<file path="config.mk">
export PLATFORM = asap7
export DESIGN_NAME = neuron_mac
export DESIGN_NICKNAME = d
export VERILOG_FILES = /design/src/rtl/neuron_mac.sv
export SDC_FILE = /design/constraint.sdc
export NUM_CORES = 1
export LEC_CHECK = 0
export ABC_AREA = 1
export BUFFER_PORTS_ARGS = -buffer_cell BUFx2_ASAP7_75t_R
export CORE_UTILIZATION = 48
export CORNER = WC
export DETAILED_ROUTE_END_ITERATION = 10
export GPL_TIMING_DRIVEN = 0
export PLACE_DENSITY = 0.76
export SYNTH_ARGS = -nofsm -noshare
export SYNTH_HDL_FRONTEND = slang
export SYNTH_SLANG_ARGS = --single-unit
export TNS_END_PERCENT = 100
</file>
<file path="constraint.sdc">
# times in ps, capacitances in fF
create_clock -name clk -period 1950 [get_ports clk]
set_input_delay 390 -clock clk [delete_from_list [all_inputs] [get_ports clk]]
set_output_delay 390 -clock clk [all_outputs]
set_load 5 [all_outputs]
</file>
<file path="src/rtl/neuron_mac.sv">
// One neuron of a layer datapath: serially accumulates K signed Q-format
// w*x products on a 2N-bit bias, rounds, saturates, optionally applies ReLU.
module neuron_mac #(
    parameter int N = 8,
    parameter int Q = 7,
    parameter int K = 4
) (
    input  logic                  clk,
    input  logic                  rst,
    input  logic                  in_valid,
    output logic                  in_ready,
    input  logic signed [N-1:0]   w,
    input  logic signed [N-1:0]   x,
    input  logic signed [2*N-1:0] b,
    input  logic                  relu,
    output logic                  out_valid,
    input  logic                  out_ready,
    output logic signed [N-1:0]   out,
    output logic                  ovf,
    output logic [1:0]            dbg_state
);

    localparam int ACC_W = 2 * N + $clog2(K) + 1;
    localparam int CNT_W = (K > 1) ? $clog2(K) : 1;
    localparam logic [CNT_W-1:0] LAST_BEAT = CNT_W'(K - 1);

    localparam logic [1:0] S_ACC = 2'd0;
    localparam logic [1:0] S_FIN = 2'd1;
    localparam logic [1:0] S_OUT = 2'd2;

    localparam logic signed [ACC_W:0] RND     = (ACC_W + 1)'((Q > 0) ? (2 ** (Q - 1)) : 0);
    localparam logic signed [N-1:0]   SAT_MAX = {1'b0, {(N - 1){1'b1}}};
    localparam logic signed [N-1:0]   SAT_MIN = {1'b1, {(N - 1){1'b0}}};

    // Handshakes: a transfer happens on a rising edge where valid && ready;
    // valid never depends on ready, and out/ovf hold while out_valid && !out_ready.
    logic [1:0]               state_q, state_d;
    logic [CNT_W-1:0]         cnt_q, cnt_d;
    logic signed [ACC_W-1:0]  acc_q, acc_d;
    logic                     out_valid_q, out_valid_d;
    logic signed [N-1:0]      out_q, out_d;
    logic                     ovf_q, ovf_d;

    logic signed [2*N-1:0]    prod;
    logic signed [ACC_W-1:0]  prod_ext;
    logic signed [ACC_W-1:0]  bias_ext;
    logic signed [ACC_W:0]    sum_rnd;
    logic signed [ACC_W:0]    r;
    logic signed [N-1:0]      sat;
    logic                     sat_ovf;

    assign prod     = (2 * N)'(w) * (2 * N)'(x);
    assign prod_ext = ACC_W'(prod);
    assign bias_ext = ACC_W'(b);

    // Round-half-up then arithmetic shift back to Q fractional bits.
    assign sum_rnd = (ACC_W + 1)'(acc_q) + RND;
    assign r       = sum_rnd >>> Q;

    always_comb begin
        sat     = r[N-1:0];
        sat_ovf = 1'b0;
        if (r > (ACC_W + 1)'(SAT_MAX)) begin
            sat     = SAT_MAX;
            sat_ovf = 1'b1;
        end else if (r < (ACC_W + 1)'(SAT_MIN)) begin
            sat     = SAT_MIN;
            sat_ovf = 1'b1;
        end
    end

    always_comb begin
        state_d     = state_q;
        cnt_d       = cnt_q;
        acc_d       = acc_q;
        out_valid_d = out_valid_q;
        out_d       = out_q;
        ovf_d       = ovf_q;
        case (state_q)
            S_ACC: begin
                if (in_valid) begin
                    acc_d = ((cnt_q == '0) ? bias_ext : acc_q) + prod_ext;
                    if (cnt_q == LAST_BEAT) begin
                        cnt_d   = '0;
                        state_d = S_FIN;
                    end else begin
                        cnt_d = cnt_q + 1'b1;
                    end
                end
            end
            S_FIN: begin
                out_d       = (relu && sat[N-1]) ? '0 : sat;
                ovf_d       = sat_ovf;
                out_valid_d = 1'b1;
                state_d     = S_OUT;
            end
            S_OUT: begin
                if (out_ready) begin
                    out_valid_d = 1'b0;
                    state_d     = S_ACC;
                end
            end
            default: state_d = S_ACC;
        endcase
    end

    always_ff @(posedge clk) begin
        if (rst) begin
            state_q     <= S_ACC;
            cnt_q       <= '0;
            acc_q       <= '0;
            out_valid_q <= 1'b0;
            out_q       <= '0;
            ovf_q       <= 1'b0;
        end else begin
            state_q     <= state_d;
            cnt_q       <= cnt_d;
            acc_q       <= acc_d;
            out_valid_q <= out_valid_d;
            out_q       <= out_d;
            ovf_q       <= ovf_d;
        end
    end

    assign in_ready  = (state_q == S_ACC);
    assign out_valid = out_valid_q;
    assign out       = out_q;
    assign ovf       = ovf_q;
    assign dbg_state = state_q;

endmodule

</file>
* After elaboration in Yosys (flattened, before gate mapping)
Cells that the tools add are included.
** Word-level totals
- Bits in registers :: 33
- Bits of input ports :: 37
- Output and inout port bits :: 13
- Word-level logic and storage cells :: 38
** Cells by class
- $add $sub $neg :: 3
- Multipliers :: 1
- Order comparisons :: 2
- Equal/unequal tests :: 6
- Mux-type cells :: 13
- Reductions and logical operators :: 7
** Operator list (count)
- two-way mux 8 bit :: 3
- adder 19 x 8 -> 20 bit, second input constant :: 1
- adder 19 x 16 -> 19 bit :: 1
- two-way mux 19 bit :: 1
- multiplier 8 x 8 -> 16 bit :: 1
- > comparator 13 x 8 -> 1 bit, second input constant :: 1
- < comparator 13 x 8 -> 1 bit, second input constant :: 1
- two-way mux 2 bit :: 4
- case mux 2 bit (3 select lines) :: 1
- == test 2 bit, second input constant :: 2
- zero test 2 bit :: 2
- inequality test 2 bit, second input constant :: 2
- AND reduction 2 bit :: 2
- two-way mux 1 bit :: 3
- AND reduction 3 bit :: 1
- adder 2 x 1 -> 2 bit, second input constant :: 1
- == test 2 x 1 -> 1 bit, second input constant :: 1
- inequality test 2 x 1 -> 1 bit, second input constant :: 1
- case mux 1 bit (2 select lines) :: 1
- nonzero test 2 bit :: 1
- logical AND 1 bit :: 1

* Logic depth before layout (Yosys ltp)
- Depth after elaboration :: 6
- Gate-level depth with buffers :: 25
- Gate-level depth less buffers :: 24

* Least setup slack after synthesis
Ideal clock, no wire load.
- Path type :: input to register
- From :: input x[1]
- To :: register acc_q[17]
- Library setup time :: 30.0 ps
- Data arrival time :: 1301.5 ps
- Data required time :: 1920.0 ps
- Slack :: 618.5 ps
- Stages :: 19
- Buffers on the path :: 3
- Cell sequence :: BUFx3 > OR2x2 > NAND3x1 > INVx2 > BUFx3 > BUFx2 > AOI21x1 > FAx1 > INVx1 > XOR2x2 > FAx1 > XOR2x2 > AND2x2 > INVx1 > AND2x2 > AO32x1 > AOI21x1 > AOI21x1 > AOI21x1
** Between the ends
- Cells in the longest elaborated chain, start to end :: 2
** Ends and longest elaborated chain
- start, declared :: RTL line 13 : input logic signed [N-1:0] x,
- multiplier 8 x 8 -> 16 bit :: RTL line 52 : assign prod = (2 * N)'(w) * (2 * N)'(x);
- adder 19 x 16 -> 19 bit :: RTL line 82 : acc_d = ((cnt_q == '0) ? bias_ext : acc_q) + prod_ext;
- end signal, assigned :: RTL line 111 : acc_q <= '0;
- end signal, assigned :: RTL line 118 : acc_q <= acc_d;
- end, declared :: RTL line 39 : logic signed [ACC_W-1:0] acc_q, acc_d;
Every way passes these cells.
A chain may end at the register's enable or synchronous reset.

* Worst setup path in the final report
Ends and elaborated chain as after synthesis.

==> flow_metrics.tcl <==
set metrics [dict create \
    dr.pass1.iters 4 \
    synth_warnings 1 \
    outcome "finished clean" \
    cp.required_ps 2008 \
    initial_core_util 0.493 \
    rrSetupSlack_ps 837 \
    clk_pin_slew_ps 30 \
    fill_cells 866 \
    powerDensity_nw_per_um2 3000 \
    finalCriticalPeriod_ps 1328 \
    peakVddDrop_v 0.00101 \
    place_area_um2 82.7 \
    wl_mm 1.26 \
    cp.arrival_ps 1386 \
    die_h_um 14.7 \
    min_delay_path_depth 1 \
    path_class "in -> reg" \
    async_flop_share 0 \
    share_comb_of_total_power 0.849 \
    worstHoldStart "acc_q[4]$_SDFFE_PP0P_" \
    drt_iter0_markers 83 \
    ant_nets 0 \
    worst_path_most_repeated_cell "AOI21x1" \
    regArea_um2 9.62 \
    routedWlPerCell_um 1.51 \
    gp_congestion 0.529 \
    switching_share 0.448 \
    syn_inst 697 \
    clkSinkCount 33 \
    grt_overflow_total 0 \
    use_m2 0.184 \
    yosysUniqueCellTypes 32 \
    final_cell_mix "INVx1, FAx1, BUFx2, AND2x2" \
    hp-class "reg -> reg" \
    maxSlewViolCount 0 \
    dieArea_um2 216 \
    ctsHoldBuffers 0 \
    finalHoldViolCount 0 \
    cts_tree "built" \
    skew_ps 5.26 \
    post_layout_nonfiller_instances 834 \
    drive_gt1_frac 0.327 \
    clk_path_buf_depth 2 \
    std_cell_rows 46 \
    grt_pass1_wl_mm 2.20 \
    startpoint_type "input port" \
    ys_ff_latch 33 \
    post-cts-setup-buffers 0 \
    die_w_um 14.7 \
    vias 5172 \
    synth_compound_area_frac 0.218 \
    grt_max_degree 11 \
    crit_path_end_kind "flop" \
    drc 0 \
    hold_end "acc_q[4]$_SDFFE_PP0P_" \
    gr-usage-m4 0.0140 \
    slowest_delay_ps 147 \
    grt_use_total 0.0764 \
    power_uw 251 \
    cp_slowest_cell "FAx1" \
    setup_ws_ps 622 \
    worst_pin_slew_ps 167 \
    synth_area_um2 77.3 \
    layout_commonest_cell "INVx1" \
    cap_violations 0 \
    grt_use_m3 0.156 \
    setup_tns_ps 0 \
    cts_made_buffers 5 \
    fin_crit_sh 0.681 \
    path_max_fanout 10 \
    setup_violations 0 \
    syn_nets 801 \
    dpl.cell_count 826 \
    crit_chain "BUFx3, OR2x2, NAND3x1, INVx2, BUFx3, BUFx2, AOI21x1, FAx1, INVx1, XOR2x2, FAx1, XOR2x2, AND2x2, INVx1, AND2x2, AO32x1, AOI21x1, AOI21x1, AOI21x1" \
    synthFlopType "DFFHQNx1" \
    synth_comb_area_leader "simple AND/OR/NAND/NOR gates" \
    cts-root-buf "BUFx4" \
    clock_latency_ps 79 \
    top_usage_layer "M2" \
    seq_area_frac_synth 0.124 \
    fmax_mhz 753 \
    timing.rr.end "acc_q[18]$_SDFFE_PP0P_" \
    cts_resized 0 \
    syn_to_final_growth_pct 8.24 \
    fin_util 0.533 \
    whs_ps 84.6 \
    avgSynthCellArea_um2 0.111 \
    internal-power_uw 138 \
    synthAdderAreaFrac 0.179 \
    ios 50 \
    vias_per_cell 6.20 \
    dpl.hpwl_mm 1.13 \
    num-nets-final 845 \
    pre_cts_ws_ps 529 \
    antenna_cells 0 \
    finish.instance_area_um2 83.7 \
    grt_pass1_vias 5030 \
    pwr-share-seq 0.101 \
    worstRegToRegCells 23 \
    clkPwrFrac 0.051 \
    p_switching_uw 113 \
    total_leakage_power_nw 860 \
    multi_input_area_um2 58.5 \
    rsz0062_at_grt "no" \
    timing.max_slew.rel_slack 0.479 \
    synth-xor-area-share 0.131 \
    core_area_um2 157 \
    htreeDepth 2 \
    r2r_start "cnt_q[0]$_SDFFE_PP0P_" \
    synthSimpleGateAreaFrac 0.228 \
    port_buffers 37 \
]
area by class of cell:
class / instances / area share
multi-input combinational: 481 / 0.699
sequential: 33 / 0.115
inverter: 150 / 0.0791
timing repair buffer: 37 / 0.0322
tap: 92 / 0.0321
buffer: 33 / 0.0312
clock buffer: 8 / 0.0118
power by group through the flow:
stage | Sequential (mW) | Clock, mW | Combinational (mW)
floorplan | 0.0255 | 0 | 0.200
global placement | 0.0258 | 0 | 0.212
detailed placement | 0.0259 | 0 | 0.214
CTS | 0.0253 | 0.0128 | 0.214
global route | 0.0255 | 0.0133 | 0.226
finish | 0.0253 | 0.0127 | 0.213
logic make-up (layout without fill, tap and decap cells):
group / count (synthesis) / count (layout)
XOR/XNOR: 63 / 63
buffers and inverters: 183 / 228
flip-flops: 33 / 33
AO/OA/AOI/OAI: 161 / 161
AND/OR/NAND/NOR: 189 / 189
adder cells (fa/ha/maj): 68 / 68
worst max path at each step:
stage / from / endpoint / slack, ps / depth (start not counted)
after detailed placement: x[1] / acc_q[17]$_SDFFE_PP0P_ / 529 / 19
after global routing: x[1] / acc_q[17]$_SDFFE_PP0P_ / 574 / 19
after floorplan: x[1] / acc_q[17]$_SDFFE_PP0P_ / 618 / 19
after global placement: x[1] / acc_q[17]$_SDFFE_PP0P_ / 538 / 19
after CTS: x[1] / acc_q[17]$_SDFFE_PP0P_ / 615 / 19
final: x[1] / acc_q[17]$_SDFFE_PP0P_ / 622 / 19
critical path, delay by kind of cell:
| kind | cells | cell delay, ps |
|---|---|---|
| AOI/OAI and AO/OA | 5 | 153 |
| and+or+nand+nor | 4 | 167 |
| buffers and inverters | 6 | 257 |
| adders and majority gates | 2 | 285 |
| xor gates and xnor gates | 2 | 127 |
state kept, by name, indices dropped and copies added (netlist names):
| register | count |
|---|---|
| dbg_state | 2 |
| out | 8 |
| cnt_q | 2 |
| acc_q | 19 |
| out_valid | 1 |
| ovf | 1 |
cells in the mapped netlist (24+ instances only):
library cell | instances | share of area
XOR2x2 | 54 | 0.11
FAx1 | 67 | 0.18
DFFHQNx1 | 33 | 0.12
OAI21x1 | 26 | 0.039
AOI21x1 | 49 | 0.074
NOR2x1 | 41 | 0.046
AO21x1 | 54 | 0.061
AND3x1 | 24 | 0.027
BUFx2 | 27 | 0.025
NAND2x1 | 38 | 0.043
INVx1 | 147 | 0.083
AND2x2 | 58 | 0.066
OA21x2 | 26 | 0.034
per-layer routing:
layer,part of all wire,wire (um)
M2,0.40,503
M6,0,0
M7,0,0
M4,0.082,103
M3,0.50,624
M5,0.021,26
(Power assumes the default switching activity.)
